**config.mk**
```make
export PLATFORM = ihp-sg13g2
export DESIGN_NAME = ysyx_23060184_lsu
export DESIGN_NICKNAME = d
export VERILOG_FILES = /design/src/rtl/ysyx_23060184_lsu_pkg.sv /design/src/rtl/ysyx_23060184_LSU_Align.sv /design/src/rtl/ysyx_23060184_lsu.sv
export SDC_FILE = /design/constraint.sdc
export NUM_CORES = 1
export LEC_CHECK = 0
export ABC_AREA = 1
export BUFFER_PORTS_ARGS = -buffer_cell sg13g2_buf_2
export CAP_MARGIN = 40
export CELL_PAD_IN_SITES_DETAIL_PLACEMENT = 1
export CELL_PAD_IN_SITES_GLOBAL_PLACEMENT = 1
export CORE_MARGIN = 20
export CORE_UTILIZATION = 35
export CTS_BUF_LIST = sg13g2_buf_8
export DETAILED_ROUTE_END_ITERATION = 12
export GPL_ROUTABILITY_DRIVEN = 0
export GPL_TIMING_DRIVEN = 0
export PLACE_DENSITY_LB_ADDON = 0.25
export REMOVE_ABC_BUFFERS = 1
export SLEW_MARGIN = 15
export SYNTH_ARGS = -nofsm -noshare
export SYNTH_HDL_FRONTEND = slang
export SYNTH_SLANG_ARGS = --single-unit
```
**constraint.sdc**
```tcl
create_clock -name clk -period 1.4 [get_ports clk]
set_input_delay 0.28 -clock clk [delete_from_list [all_inputs] [get_ports clk]]
set_output_delay 0.28 -clock clk [all_outputs]
set_load 0.005 [all_outputs]
```
**src/rtl/ysyx_23060184_lsu_pkg.sv**
```systemverilog
// Shared encodings for the load/store unit: access codes, bus
// response codes and LSU FSM states.
package ysyx_23060184_lsu_pkg;

   localparam int WMASK_LENGTH   = 2;
   localparam int ROPCODE_LENGTH = 3;

   localparam logic [WMASK_LENGTH-1:0] WRITE_BYTE = 2'd0;
   localparam logic [WMASK_LENGTH-1:0] WRITE_HALF = 2'd1;
   localparam logic [WMASK_LENGTH-1:0] WRITE_WORD = 2'd2;

   localparam logic [ROPCODE_LENGTH-1:0] READ_BYTE  = 3'd0;
   localparam logic [ROPCODE_LENGTH-1:0] READ_BYTEU = 3'd1;
   localparam logic [ROPCODE_LENGTH-1:0] READ_HALF  = 3'd2;
   localparam logic [ROPCODE_LENGTH-1:0] READ_HALFU = 3'd3;
   localparam logic [ROPCODE_LENGTH-1:0] READ_WORD  = 3'd4;

   localparam logic [1:0] AXI_RESP_OKAY = 2'b00;

   typedef enum logic [2:0] {
      LSU_IDLE = 3'd0,
      LSU_AR   = 3'd1,
      LSU_R    = 3'd2,
      LSU_AW_W = 3'd3,
      LSU_B    = 3'd4,
      LSU_DONE = 3'd5
   } lsu_state_e;

endpackage

```
**src/rtl/ysyx_23060184_LSU_Align.sv**
```systemverilog
// Byte-lane steering: store strobes/shift, load extract/extend and
// alignment check. Purely combinational.
module ysyx_23060184_LSU_Align
   import ysyx_23060184_lsu_pkg::*;
(
   input  logic [1:0]                off_i,
   input  logic                      is_rd_i,
   input  logic [WMASK_LENGTH-1:0]   wmask_i,
   input  logic [ROPCODE_LENGTH-1:0] ropcode_i,
   input  logic [31:0]               wdata_i,
   input  logic [31:0]               bus_rdata_i,
   output logic [3:0]                wstrb_o,
   output logic [31:0]               wdata_o,
   output logic [31:0]               rdata_o,
   output logic                      misalign_o
);

   logic [31:0] sh;
   logic        half_mis;
   logic        word_mis;

   assign sh       = bus_rdata_i >> {off_i, 3'b000};
   assign wdata_o  = wdata_i << {off_i, 3'b000};
   assign half_mis = off_i[0];
   assign word_mis = |off_i;

   always_comb begin
      wstrb_o = 4'b1111;
      unique case (wmask_i)
         WRITE_BYTE: wstrb_o = 4'b0001 << off_i;
         WRITE_HALF: wstrb_o = 4'b0011 << off_i;
         default:    wstrb_o = 4'b1111;
      endcase
   end

   always_comb begin
      rdata_o = sh;
      unique case (ropcode_i)
         READ_BYTE:  rdata_o = {{24{sh[7]}}, sh[7:0]};
         READ_BYTEU: rdata_o = {24'd0, sh[7:0]};
         READ_HALF:  rdata_o = {{16{sh[15]}}, sh[15:0]};
         READ_HALFU: rdata_o = {16'd0, sh[15:0]};
         default:    rdata_o = sh;
      endcase
   end

   always_comb begin
      misalign_o = 1'b0;
      if (is_rd_i) begin
         unique case (ropcode_i)
            READ_HALF, READ_HALFU: misalign_o = half_mis;
            READ_BYTE, READ_BYTEU: misalign_o = 1'b0;
            default:               misalign_o = word_mis;
         endcase
      end else begin
         unique case (wmask_i)
            WRITE_HALF: misalign_o = half_mis;
            WRITE_BYTE: misalign_o = 1'b0;
            default:    misalign_o = word_mis;
         endcase
      end
   end

endmodule

```
**src/rtl/ysyx_23060184_lsu.sv**
```systemverilog
// Load/store unit: turns decoded memory requests into single
// outstanding AXI4-Lite read or write transactions.
module ysyx_23060184_lsu
   import ysyx_23060184_lsu_pkg::*;
#(
   parameter int ADDR_W = 32
) (
   input  logic                      clk,
   input  logic                      rstn,
   input  logic                      in_valid,
   output logic                      in_ready,
   input  logic                      MemRead,
   input  logic                      MemWrite,
   input  logic [WMASK_LENGTH-1:0]   Wmask,
   input  logic [ROPCODE_LENGTH-1:0] Ropcode,
   input  logic [ADDR_W-1:0]         addr,
   input  logic [31:0]               wdata,
   output logic                      out_valid,
   input  logic                      out_ready,
   output logic [31:0]               rdata,
   output logic                      err,
   output logic [ADDR_W-1:0]         m_araddr,
   output logic                      m_arvalid,
   input  logic                      m_arready,
   input  logic [31:0]               m_rdata,
   input  logic [1:0]                m_rresp,
   input  logic                      m_rvalid,
   output logic                      m_rready,
   output logic [ADDR_W-1:0]         m_awaddr,
   output logic                      m_awvalid,
   input  logic                      m_awready,
   output logic [31:0]               m_wdata,
   output logic [3:0]                m_wstrb,
   output logic                      m_wvalid,
   input  logic                      m_wready,
   input  logic [1:0]                m_bresp,
   input  logic                      m_bvalid,
   output logic                      m_bready
);

   lsu_state_e                state_q, state_d;
   logic [ADDR_W-1:0]         addr_q, addr_d;
   logic [ROPCODE_LENGTH-1:0] rop_q, rop_d;
   logic [31:0]               wdata_q, wdata_d;
   logic [3:0]                wstrb_q, wstrb_d;
   logic [31:0]               rdata_q, rdata_d;
   logic                      err_q, err_d;
   logic                      aw_done_q, aw_done_d;
   logic                      w_done_q, w_done_d;

   logic                      idle;
   logic [1:0]                al_off;
   logic [ROPCODE_LENGTH-1:0] al_rop;
   logic [3:0]                al_wstrb;
   logic [31:0]               al_wdata;
   logic [31:0]               al_rdata;
   logic                      al_mis;

   assign idle = (state_q == LSU_IDLE);

   // Incoming request drives the aligner at accept; later, the latched one.
   assign al_off = idle ? addr[1:0] : addr_q[1:0];
   assign al_rop = idle ? Ropcode : rop_q;

   ysyx_23060184_LSU_Align u_align (
      .off_i       (al_off),
      .is_rd_i     (MemRead),
      .wmask_i     (Wmask),
      .ropcode_i   (al_rop),
      .wdata_i     (wdata),
      .bus_rdata_i (m_rdata),
      .wstrb_o     (al_wstrb),
      .wdata_o     (al_wdata),
      .rdata_o     (al_rdata),
      .misalign_o  (al_mis)
   );

   always_comb begin
      state_d   = state_q;
      addr_d    = addr_q;
      rop_d     = rop_q;
      wdata_d   = wdata_q;
      wstrb_d   = wstrb_q;
      rdata_d   = rdata_q;
      err_d     = err_q;
      aw_done_d = aw_done_q;
      w_done_d  = w_done_q;
      unique case (state_q)
         LSU_IDLE: begin
            if (in_valid) begin
               addr_d    = addr;
               rop_d     = Ropcode;
               wdata_d   = MemWrite ? al_wdata : 32'd0;
               wstrb_d   = MemWrite ? al_wstrb : 4'd0;
               rdata_d   = 32'd0;
               err_d     = 1'b0;
               aw_done_d = 1'b0;
               w_done_d  = 1'b0;
               if (MemRead && MemWrite) begin
                  err_d   = 1'b1;
                  state_d = LSU_DONE;
               end else if ((MemRead || MemWrite) && al_mis) begin
                  err_d   = 1'b1;
                  state_d = LSU_DONE;
               end else if (MemRead) begin
                  state_d = LSU_AR;
               end else if (MemWrite) begin
                  state_d = LSU_AW_W;
               end else begin
                  state_d = LSU_DONE;
               end
            end
         end
         LSU_AR: begin
            if (m_arready) state_d = LSU_R;
         end
         LSU_R: begin
            if (m_rvalid) begin
               err_d   = (m_rresp != AXI_RESP_OKAY);
               rdata_d = err_d ? 32'd0 : al_rdata;
               state_d = LSU_DONE;
            end
         end
         LSU_AW_W: begin
            aw_done_d = aw_done_q | m_awready;
            w_done_d  = w_done_q | m_wready;
            if (aw_done_d && w_done_d) state_d = LSU_B;
         end
         LSU_B: begin
            if (m_bvalid) begin
               err_d   = (m_bresp != AXI_RESP_OKAY);
               rdata_d = 32'd0;
               state_d = LSU_DONE;
            end
         end
         LSU_DONE: begin
            if (out_ready) state_d = LSU_IDLE;
         end
         default: state_d = LSU_IDLE;
      endcase
   end

   always_ff @(posedge clk or negedge rstn) begin
      if (!rstn) begin
         state_q   <= LSU_IDLE;
         addr_q    <= '0;
         rop_q     <= '0;
         wdata_q   <= '0;
         wstrb_q   <= '0;
         rdata_q   <= '0;
         err_q     <= 1'b0;
         aw_done_q <= 1'b0;
         w_done_q  <= 1'b0;
      end else begin
         state_q   <= state_d;
         addr_q    <= addr_d;
         rop_q     <= rop_d;
         wdata_q   <= wdata_d;
         wstrb_q   <= wstrb_d;
         rdata_q   <= rdata_d;
         err_q     <= err_d;
         aw_done_q <= aw_done_d;
         w_done_q  <= w_done_d;
      end
   end

   assign in_ready  = idle;
   assign out_valid = (state_q == LSU_DONE);
   assign rdata     = rdata_q;
   assign err       = err_q;
   assign m_araddr  = addr_q;
   assign m_arvalid = (state_q == LSU_AR);
   assign m_rready  = (state_q == LSU_R);
   assign m_awaddr  = addr_q;
   assign m_awvalid = (state_q == LSU_AW_W) && !aw_done_q;
   assign m_wvalid  = (state_q == LSU_AW_W) && !w_done_q;
   assign m_wdata   = wdata_q;
   assign m_wstrb   = wstrb_q;
   assign m_bready  = (state_q == LSU_B);

endmodule

```
==> results of run 1 <==
[final timing paths]
check / from / endpoint / slack, ns / depth (start not counted)
max: state_q[0]$_DFFE_PN0P_ / rdata[13]$_DFFE_PN0P_ / -0.41 / 17
min: addr[5] / m_araddr[5]$_DFFE_PN0P_ / 0.23 / 2
max reg2reg: state_q[0]$_DFFE_PN0P_ / rdata[13]$_DFFE_PN0P_ / -0.41 / 17
min reg2reg: m_wdata[9]$_DFFE_PN0P_ / m_wdata[9]$_DFFE_PN0P_ / 0.29 / 2
max in group asynchronous: rstn / m_wdata[25]$_DFFE_PN0P_ / 0.16 / 5
min in group asynchronous: rstn / state_q[1]$_DFFE_PN0P_ / 0.44 / 2
[power by group]
| group | total, mW | switching (mW) | internal, mW |
|---|---|---|---|
| logic | 7.59 | 3.77 | 3.82 |
| clock network | 1.67 | 0.781 | 0.893 |
| registers | 6.11 | 0.414 | 5.70 |
[sequential cells by signal, summed over array words and instances, names as in the netlist]
signal     flops
aw_done_q      1
err            1
m_araddr      32
m_wdata       32
m_wstrb        4
rdata         32
rop_q          3
state_q        3
w_done_q       1
[synthesized netlist by cell type]
library cell	number
mux2_1	42
nor3_2	1
nor2_1	32
a21o_1	1
inv_2	2
buf_2	15
nand2_2	2
buf_8	5
inv_1	54
inv_4	2
o21ai_1	81
nand4_1	1
nor2_2	4
a22oi_1	13
a21oi_1	45
nand2b_1	30
buf_1	50
dfrbpq_1	109
a221oi_1	1
nand2b_2	1
nor3_1	2
nand2_1	160
nand3_1	45
buf_4	6
nor4_1	1
and2_1	1
[worst reg2reg max path, stage by stage, from the launching register on]
cell	delay [ns]
dfrbpq_2	0.19
nor2_2	0.10
nand2_2	0.09
buf_8	0.10
nand2b_1	0.06
nand2_2	0.08
buf_8	0.10
buf_16	0.07
buf_16	0.07
buf_16	0.07
o21ai_1	0.11
nand2b_2	0.13
nand3_1	0.11
buf_1	0.10
buf_2	0.09
buf_8	0.09
a21oi_2	0.07
nand2b_1	0.08
[metrics by stage]
step	TNS, ns	setup slack, ns	hold WS (ns)
floorplan	-144.90	-2.029	0.2756
global placement	-343.17	-3.961	0.2769
detailed placement	-64.23	-1.181	0.2802
CTS	-10.64	-0.3046	0.2095
global route	-17.00	-0.5115	0.1983
finish	-12.18	-0.4148	0.2317
[layer usage]
metal	routed length, um	global-route usage
Metal2	17820	0.2314
Metal5	0	0
Metal4	669	0.001551
Metal3	16110	0.1641
[final cells by class]
cell class	count	share of cell area
clock buffer	17	0.02703
clock inverter	3	0.001101
inverter	58	0.02421
multi-input combinational	463	0.2980
sequential	109	0.3603
timing repair buffer	400	0.2893
[kinds of logic after synthesis]
group                  Yosys count  synth area share
multiplexers                    42           0.07144
flip-flops                     109            0.5006
buffers and inverters          134           0.09696
AND/OR/NAND/NOR                280            0.2080
AO/OA/AOI/OAI                  141            0.1229
[placed cells by master (no fill, tap or decap), types with 35 or more instances in the layout]
cell type,instances
a21oi_1,35
buf_1,68
buf_2,281
buf_8,46
dfrbpq_1,106
inv_1,53
mux2_1,42
nand2_1,144
nand3_1,45
o21ai_1,81
[timing repair]
| action | CTS | global route |
|---|---|---|
| pin swaps | 19 | 28 |
| gates cloned | 0 | 0 |
| setup buffers | 81 | 17 |
| setup endpoints to repair | 107 | 102 |
| resized for setup | 126 | 75 |
==> results by group, run 1 <==
Outcome
  – Outcome: finished, violations left
  – Failing checks: fanout limit, setup timing

Worst setup path
  – Worst path slowest cell: dfrbpq_2
  – Setup CP Type: reg -> reg
  – CP max stage delay: 0.19 ns
  – CP cell instances: nor2_2 -> nand2_2 -> buf_8 -> nand2b_1 -> nand2_2 -> buf_8 -> buf_16 -> buf_16 -> buf_16 -> o21ai_1 -> nand2b_2 -> nand3_1 -> buf_1 -> buf_2 -> buf_8 -> a21oi_2 -> nand2b_1
  – Required @ worst endpoint: 1.52 ns
  – Worst setup EP type: register
  – Critical Path AT: 1.94 ns
  – Delay-heaviest family, CP: buffers and inverters
  – Bufs and invs on worst path: 8
  – Startpoint Class: register
  – Crit-path max FO: 8

STA
  – Fmax: 551.0 MHz
  – Setup ws final: -0.4148 ns
  – Max-slew violation count: 0
  – Tightest Pin Transition: 0.2708 ns
  – Clock Skew: 0.004336 ns
  – Period Utilization, post-route: 1.296
  – Tmin final: 1.815 ns
  – Fin. Hold Viols: 0
  – RSZ-0062 raised after global routing: true
  – Setup violators final: 52
  – Relative slew slack: 0.8920
  – Pins over their fanout limit: 1

GRT
  – Tot GR Track Use: 0.09749
  – Number of global-route vias before repair: 6467
  – Total gr overflow: 0
  – Largest net degree at the start of global routing: 17
  – Global-route wire length before repair: 49280 um
  – Initial antenna violation count: 0

Power
  – PD cells: 1037 nW/um^2
  – VDD IR max: 54630 uV
  – Lkg Pwr: 934.2 nW
  – Power, Total: 15.38 mW

Logic synthesis
  – Synth unique cells: 26
  – Yosys reg bits: 109
  – Sequential area share after synthesis: 0.5006
  – Ys Warns: 1
  – Top post-synthesis cells by area: dfrbpq_1 (50%), nand2_1 (11%), mux2_1 (7.1%)
  – Avg Inst Size Synth: 15.11 sq um
  – Cell taking the most area after synthesis: dfrbpq_1
  – Post-synth top area share: 0.5006
  – Syn Inst Count: 706
  – Synth Cell Area: 10670 sq um

Route
  – Post-Route WL: 34600 um
  – Remaining DRCs: 0
  – Detail Route Antenna Nets: 0
  – Vias per cell: 5.691
  – Drt pass-1 iters: 4
  – Routed vias: 5976
  – Drt wl/cell: 32.95 um
  – Drt initial violations: 243

Place
  – Number of port buffers: 255
  – Post-DP HPWL: 26240 um
  – Cell area after placement: 12860 sq um
  – Placed Instances: 966

Finish
  – Antenna cells: 0
  – Register area: 5345 sq um
  – Finished Cell Area: 14840 sq um
  – Share of cells above drive strength 1: 0.3800
  – Final core area utilization: 0.5006
  – Non-Filler Instances: 1050
  – Area grow syn2layout: 39.09%
  – Fill cells: 2084
  – Area occupied by multi-input gates: 4422 sq um
  – Final nets: 1165

Min path
  – HP Class: in -> reg

CTS
  – CTS tree: built
  – CTS root buf: buf_8
  – Clk buf depth: 2
  – Clk sinks: 109
  – Cts-stage hold buffer count: 0
  – TritonCTS Buffers: 17
  – CTS H-tree depth: 4
  – Worst-path clk slew: 0.04 ns
  – Latest clock arrival within the worst-skew pair: 0.24 ns

Floorplanning
  – Die area: 46040 sq um
  – Chip width: 214.6 um
  – Starting Density: 0.3599
  – Die H: 214.6 um
  – I/O pin count: 256
  – # rows: 45
  – Core area: 29640 sq um
  – Tap Count: 0

Run
  – Max_cap viols: 0
(Power assumes the default switching activity.)
==> inputs of run 2 (changes only) <==
CORE_UTILIZATION = 42   (was 35)
MAX_ROUTING_LAYER = Metal4   (was not set)
clock period = 2.2 ns   (was 1.4 ns; I/O delays follow)
==> run 2 against run 1 <==
Effect of this change:
- the run ends with fanout limit unresolved
- fmax decreased by 10%
- clock skew increased by 0.0035 ns
- die area shrank 14%
==> results by group, run 2 (same netlist as run 1, synthesis figures left out) <==
Outcome
  – Outcome: finished, violations left
  – Failing checks: fanout limit

Power
  – VDD IR max: 15170 uV (-72%)
  – Power, Total: 8.479 mW (-45%)
  – PD cells: 635.1 nW/um^2 (-39%)
  – Lkg Pwr: 677.4 nW (-27%)

Min path
  – Hold Path Cell Cnt: 2 (unchanged)
  – Hold path startpoint: m_wdata[11]$_DFFE_PN0P_
  – HP Class: reg -> reg
  – Endpoint of the worst hold path: m_wdata[11]$_DFFE_PN0P_

Worst setup path
  – Crit path top cell by count: buf_2
  – R2R Setup Slk: 0.18 ns (+0.59 ns)
  – Worst setup EP type: register
  – Delay-heaviest family, CP: buffers and inverters
  – Critical Path AT: 2.14 ns (+0.20 ns)
  – Bufs and invs on worst path: 7 (-1)
  – Worst path slowest cell: dfrbpq_1
  – R2r worst-path depth: 16 (-1)
  – Setup CP Type: reg -> reg
  – CP max stage delay: 0.22 ns (+0.03 ns)
  – Critical R2R Launch: state_q[0]$_DFFE_PN0P_
  – RR Endpoint: rdata[25]$_DFFE_PN0P_
  – Startpoint Class: register
  – Required @ worst endpoint: 2.31 ns (+0.79 ns)
  – CP cell instances: nor2_2 -> nand2_2 -> buf_2 -> nand2_1 -> o21ai_1 -> buf_2 -> buf_4 -> inv_4 -> buf_2 -> nand3_1 -> nand3_1 -> buf_2 -> buf_2 -> nand3_1 -> nand2_1 -> nand2_1
  – Crit-path max FO: 8 (unchanged)

Floorplanning
  – I/O pin count: 256 (unchanged)
  – Die area: 39750 sq um (-14%)
  – Core area: 24620 sq um (-17%)
  – Die H: 199.4 um (-7.1%)
  – Starting Density: 0.4332 (+0.07330)
  – # rows: 41 (-8.9%)
  – Tap Count: 0 (unchanged)
  – Chip width: 199.4 um (-7.1%)

Route
  – Drt initial violations: 270 (+11%)
  – Vias per cell: 5.871 (+3.2%)
  – Routed vias: 5801 (-2.9%)
  – Post-Route WL: 32290 um (-6.7%)
  – Drt pass-1 iters: 4 (unchanged)
  – Drt wl/cell: 32.68 um (-0.82%)
  – Remaining DRCs: 0 (unchanged)
  – Detail Route Antenna Nets: 0 (unchanged)

CTS
  – TritonCTS Buffers: 17 (unchanged)
  – Clk sinks: 109 (unchanged)
  – CTS H-tree depth: 4 (unchanged)
  – CTS tree: built
  – Worst-path clk slew: 0.04 ns (about the same)
  – Cts-stage hold buffer count: 0 (unchanged)
  – Latest clock arrival within the worst-skew pair: 0.24 ns (about the same)
  – CTS root buf: buf_8
  – Clk buf depth: 2 (unchanged)

Place
  – Placed Instances: 964 (-0.21%)
  – Post-DP HPWL: 26420 um (+0.68%)
  – Cell area after placement: 12850 sq um (-0.11%)
  – Number of port buffers: 255 (unchanged)

GRT
  – Initial antenna violation count: 0 (unchanged)
  – Largest net degree at the start of global routing: 17 (unchanged)
  – Number of global-route vias before repair: 6174 (-4.5%)
  – Total gr overflow: 0 (unchanged)
  – Global-route wire length before repair: 46630 um (-5.4%)
  – Grt Metal2 use: 0.2623 (+0.03096)
  – Grt peak-use layer: Metal2
  – Metal4 usage: 0 (-0.001551)
  – Metal3 GRT Util: 0.1706 (+0.006504)
  – Tot GR Track Use: 0.1466 (+0.04913)

Finish
  – Non-Filler Instances: 988 (-5.9%)
  – Antenna cells: 0 (unchanged)
  – Fill cells: 1784 (-14%)
  – Commonest non-fill, non-tap cells in the layout: buf_2 (267), nand2_1 (158), dfrbpq_1 (109), o21ai_1 (81), buf_1 (69)
  – Area grow syn2layout: 25.16%
  – Commonest non-fill, non-tap cell in the layout: buf_2
  – Finished Cell Area: 13350 sq um (-10%)
  – Share of cells above drive strength 1: 0.3047 (-0.07534)
  – Final nets: 1103 (-5.3%)

STA
  – Setup_tns: 0 ns (+12.18 ns)
  – Pins over their fanout limit: 1 (unchanged)
  – Fmax: 495.0 MHz (-10%)
  – Setup violators final: 0 (-100%)
  – RSZ-0062 raised after global routing: false
  – Period Utilization, post-route: 0.9183 (-0.3780)
  – Relative slew slack: 0.8886 (-0.003371)
  – Tightest Pin Transition: 0.2792 ns (+0.008452 ns)
  – Fin. Hold Viols: 0 (unchanged)
  – Clock Skew: 0.007879 ns (+0.003543 ns)
  – Tmin final: 2.020 ns (+0.2055 ns)
  – Max-slew violation count: 0 (unchanged)

Run
  – Max_cap viols: 0 (unchanged)
==> run 2: worst max-delay path by stage <==
stage | from | endpoint | slack [ns] | depth (start not counted)
2_1_floorplan | in_valid | m_wstrb[0]$_DFFE_PN0P_ | -1.23 | 5
3_3_place_gp | state_q[0]$_DFFE_PN0P_ | m_wstrb[3]$_DFFE_PN0P_ | -2.67 | 6
3_5_place_dp | state_q[0]$_DFFE_PN0P_ | rdata[24]$_DFFE_PN0P_ | -0.34 | 16
4_1_cts | state_q[1]$_DFFE_PN0P_ | rdata[10]$_DFFE_PN0P_ | 0.03 | 18
5_1_grt | state_q[2]$_DFFE_PN0P_ | rdata[25]$_DFFE_PN0P_ | 0.003 | 16
6_report | state_q[0]$_DFFE_PN0P_ | rdata[25]$_DFFE_PN0P_ | 0.18 | 16
==> run 2: cell type report <==
type | instances | area, sq um | share of cell area
multi-input combinational | 463 | 4300 | 0.3221
sequential | 109 | 5340 | 0.4000
clock buffer | 17 | 401.0 | 0.03004
clock inverter | 3 | 16.33 | 0.001223
inverter | 58 | 332.0 | 0.02487
timing repair buffer | 338 | 2961 | 0.2218
==> run 2: what timing repair did <==
action / CTS / global route
gates resized for setup: 9 / 8
setup buffers: 0 / 7
pin swaps: 0 / 3
endpoints found under the setup margin: 30 / 32
==> run 2: worst min-delay path, cell delays in order, from the launching register on <==
cell and delay, ns:
dfrbpq_1 0.18, nand2_1 0.04, o21ai_1 0.04
==> run 2: power by group <==
part | internal, mW | switching (mW) | total (mW)
combinational | 1.47 | 2.05 | 3.52
clock | 0.568 | 0.493 | 1.06
sequential | 3.62 | 0.276 | 3.90
total | 5.66 | 2.82 | 8.48
==> run 2: layer usage <==
metal   up-vias  wire (um)
Metal3      102      14820
Metal4        0        379
Metal2     2777      17090
Metal1     2922          -
Metal5        -          0
==> run 2: through the flow <==
step	hold WS (ns)	util	setup slack (ns)
global route	0.3062	0.5422	0.003437
floorplan	0.2756	-	-1.229
global placement	0.2777	0.4986	-2.671
CTS	0.2967	0.5395	0.03233
detailed placement	0.2853	0.5218	-0.3449
finish	0.2935	0.5422	0.1797
==> inputs of run 3 (changes only) <==
PLACE_DENSITY_LB_ADDON = 0.1   (was 0.25)
clock period = 2.52 ns   (was 2.2 ns; I/O delays follow)
==> run 3 against run 2 <==
Effect of this change:
- the flow still finishes with violations (fanout limit)
- final area shrank 0.53%
- largest power group unchanged
- critical endpoint is now rdata[26]$_DFFE_PN0P_
- register-to-register slack gained 0.08 ns
- worst hold slack got worse by 0.0048 ns
- sequential power is 13% lower
==> results by group, run 3 (same netlist as run 1, synthesis figures left out) <==
Outcome
  – Outcome: finished, violations left
  – Failing checks: fanout limit

Floorplanning
  – Core area: 24620 sq um (unchanged)
  – Starting Density: 0.4332 (unchanged)
  – Chip width: 199.4 um (unchanged)
  – I/O pin count: 256 (unchanged)
  – # rows: 41 (unchanged)
  – Tap Count: 0 (unchanged)
  – Die area: 39750 sq um (unchanged)
  – Die H: 199.4 um (unchanged)

Worst setup path
  – Critical Path AT: 2.37 ns (+0.23 ns)
  – CP cell instances: nor2_2 -> nand2_2 -> buf_2 -> o21ai_1 -> buf_2 -> buf_1 -> inv_4 -> buf_2 -> nand3_1 -> nand3_1 -> buf_2 -> buf_2 -> nand3_1 -> nand2_1 -> nand2_1
  – Required @ worst endpoint: 2.64 ns (+0.33 ns)
  – Startpoint Class: register
  – Setup CP Type: reg -> reg
  – Crit-path max FO: 8 (unchanged)
  – Worst path slowest cell: buf_1
  – CP max stage delay: 0.23 ns (about the same)
  – Crit path top cell by count: buf_2
  – Worst setup EP type: register

STA
  – Fmax: 443.2 MHz (-10%)
  – Setup ws final: 0.2637 ns (+0.08395 ns)
  – Tmin final: 2.256 ns (+0.2360 ns)
  – Relative slew slack: 0.8926 (+0.003937)
  – RSZ-0062 raised after global routing: false
  – Period Utilization, post-route: 0.8954 (-0.02294)
  – Tightest Pin Transition: 0.2694 ns (-0.009872 ns)
  – Fin Hold WS: 0.2887 ns (-0.004793 ns)
  – Setup violators final: 0 (unchanged)
  – Fin. Hold Viols: 0 (unchanged)
  – Max-slew violation count: 0 (unchanged)
  – Clock Skew: 0.008170 ns (+0.0002909 ns)
  – Pins over their fanout limit: 1 (unchanged)

CTS
  – Worst-path clk slew: 0.04 ns (about the same)
  – TritonCTS Buffers: 17 (unchanged)
  – Clk buf depth: 2 (unchanged)
  – Latest clock arrival within the worst-skew pair: 0.24 ns (about the same)
  – # Post-CTS Setup Buffers: 0 (unchanged)
  – CTS tree: built
  – Post_cts resized: 2 (-7)
  – CTS root buf: buf_8
  – Cts-stage hold buffer count: 0 (unchanged)
  – CTS H-tree depth: 4 (unchanged)
  – Clk sinks: 109 (unchanged)

Finish
  – Commonest non-fill, non-tap cells in the layout: buf_2 (264), nand2_1 (160), dfrbpq_1 (109), o21ai_1 (81), buf_1 (69)
  – Antenna cells: 0 (unchanged)
  – Area grow syn2layout: 24.49%
  – Fill cells: 1757 (-1.5%)
  – Share of cells above drive strength 1: 0.2991 (-0.005571)
  – Final nets: 1098 (-0.45%)
  – Commonest non-fill, non-tap cell in the layout: buf_2
  – Non-Filler Instances: 983 (-0.51%)

Route
  – Routed vias: 5726 (-1.3%)
  – Remaining DRCs: 0 (unchanged)
  – Drt initial violations: 286 (+5.9%)
  – Drt wl/cell: 32.44 um (-0.73%)
  – Post-Route WL: 31890 um (-1.2%)
  – Detail Route Antenna Nets: 0 (unchanged)
  – Drt pass-1 iters: 4 (unchanged)
  – Vias per cell: 5.825 (-0.79%)

Place
  – Number of port buffers: 255 (unchanged)
  – Placed Instances: 963 (-0.10%)
  – Worst slack, placed: -0.08439 ns (+0.2605 ns)
  – Post-DP HPWL: 26170 um (-0.95%)

GRT
  – Total gr overflow: 0 (unchanged)
  – Largest net degree at the start of global routing: 17 (unchanged)
  – Number of global-route vias before repair: 6062 (-1.8%)
  – Global-route wire length before repair: 46470 um (-0.34%)
  – Tot GR Track Use: 0.1466 (unchanged)
  – Initial antenna violation count: 0 (unchanged)

Power
  – Lkg Pwr: 688.6 nW (+1.7%)
  – PD cells: 553.9 nW/um^2 (-13%)
  – VDD IR max: 7473 uV (-51%)

Min path
  – HP Class: reg -> reg

Run
  – Max_cap viols: 0 (unchanged)
[run 3: cell types whose count changed in the layout (fill, tap and decap cells not counted), sizes merged]
cell  change
buf       -5
[run 3: per-layer routing]
metal	track usage	vias up	routed length (um)
Metal1	-	2923	-
Metal3	0.1638	120	14200
Metal2	0.2704	2683	16940
Metal5	-	-	0
Metal4	0.0006752	0	749
[run 3: through the flow]
step                        util  instance area, sq um  TNS [ns]  power (mW)
final                     0.5393                 13280         0       7.356
after global routing      0.5393                 13280         0       7.821
after CTS                 0.5386                 13260         0       7.398
after detailed placement  0.5216                 12840   -0.5480       6.443
after global placement    0.4986                 12280   -133.88       6.262
after floorplan                -                  9963    -34.93       4.981
[run 3: power breakdown]
group / internal [mW] / switching [mW] / total (mW)
logic: 1.25 / 1.77 / 3.03
registers: 3.16 / 0.241 / 3.40
clock network: 0.496 / 0.429 / 0.926
[run 3: worst paths after layout]
kind,start,end,slack (ns),depth (start not counted)
worst max-delay path,state_q[0]$_DFFE_PN0P_,rdata[26]$_DFFE_PN0P_,0.26,15
worst min-delay path,rdata[1]$_DFFE_PN0P_,rdata[1]$_DFFE_PN0P_,0.29,2
worst max register to register,state_q[0]$_DFFE_PN0P_,rdata[26]$_DFFE_PN0P_,0.26,15
worst min register to register,rdata[1]$_DFFE_PN0P_,rdata[1]$_DFFE_PN0P_,0.29,2
max in group asynchronous,rstn,m_araddr[30]$_DFFE_PN0P_,1.16,5
min in group asynchronous,rstn,rdata[6]$_DFFE_PN0P_,0.83,3
[run 3: critical path, delay by kind of cell (launching register included)]
family                 cells  cell delay, ns
DFF                        1            0.22
AOI/OAI and AO/OA          1            0.11
buffers and inverters      7            1.12
and+or+nand+nor            7            0.68
[run 3: area by class of cell]
type / instances / area [sq um] / share of cell area
repair buffers: 333 / 2896 / 0.2181
clock inverters: 3 / 16.33 / 0.001230
inverters: 58 / 330.2 / 0.02487
flip-flops and latches: 109 / 5340 / 0.4021
clock buffers: 17 / 401.0 / 0.03020
multi-input cells: 463 / 4297 / 0.3235
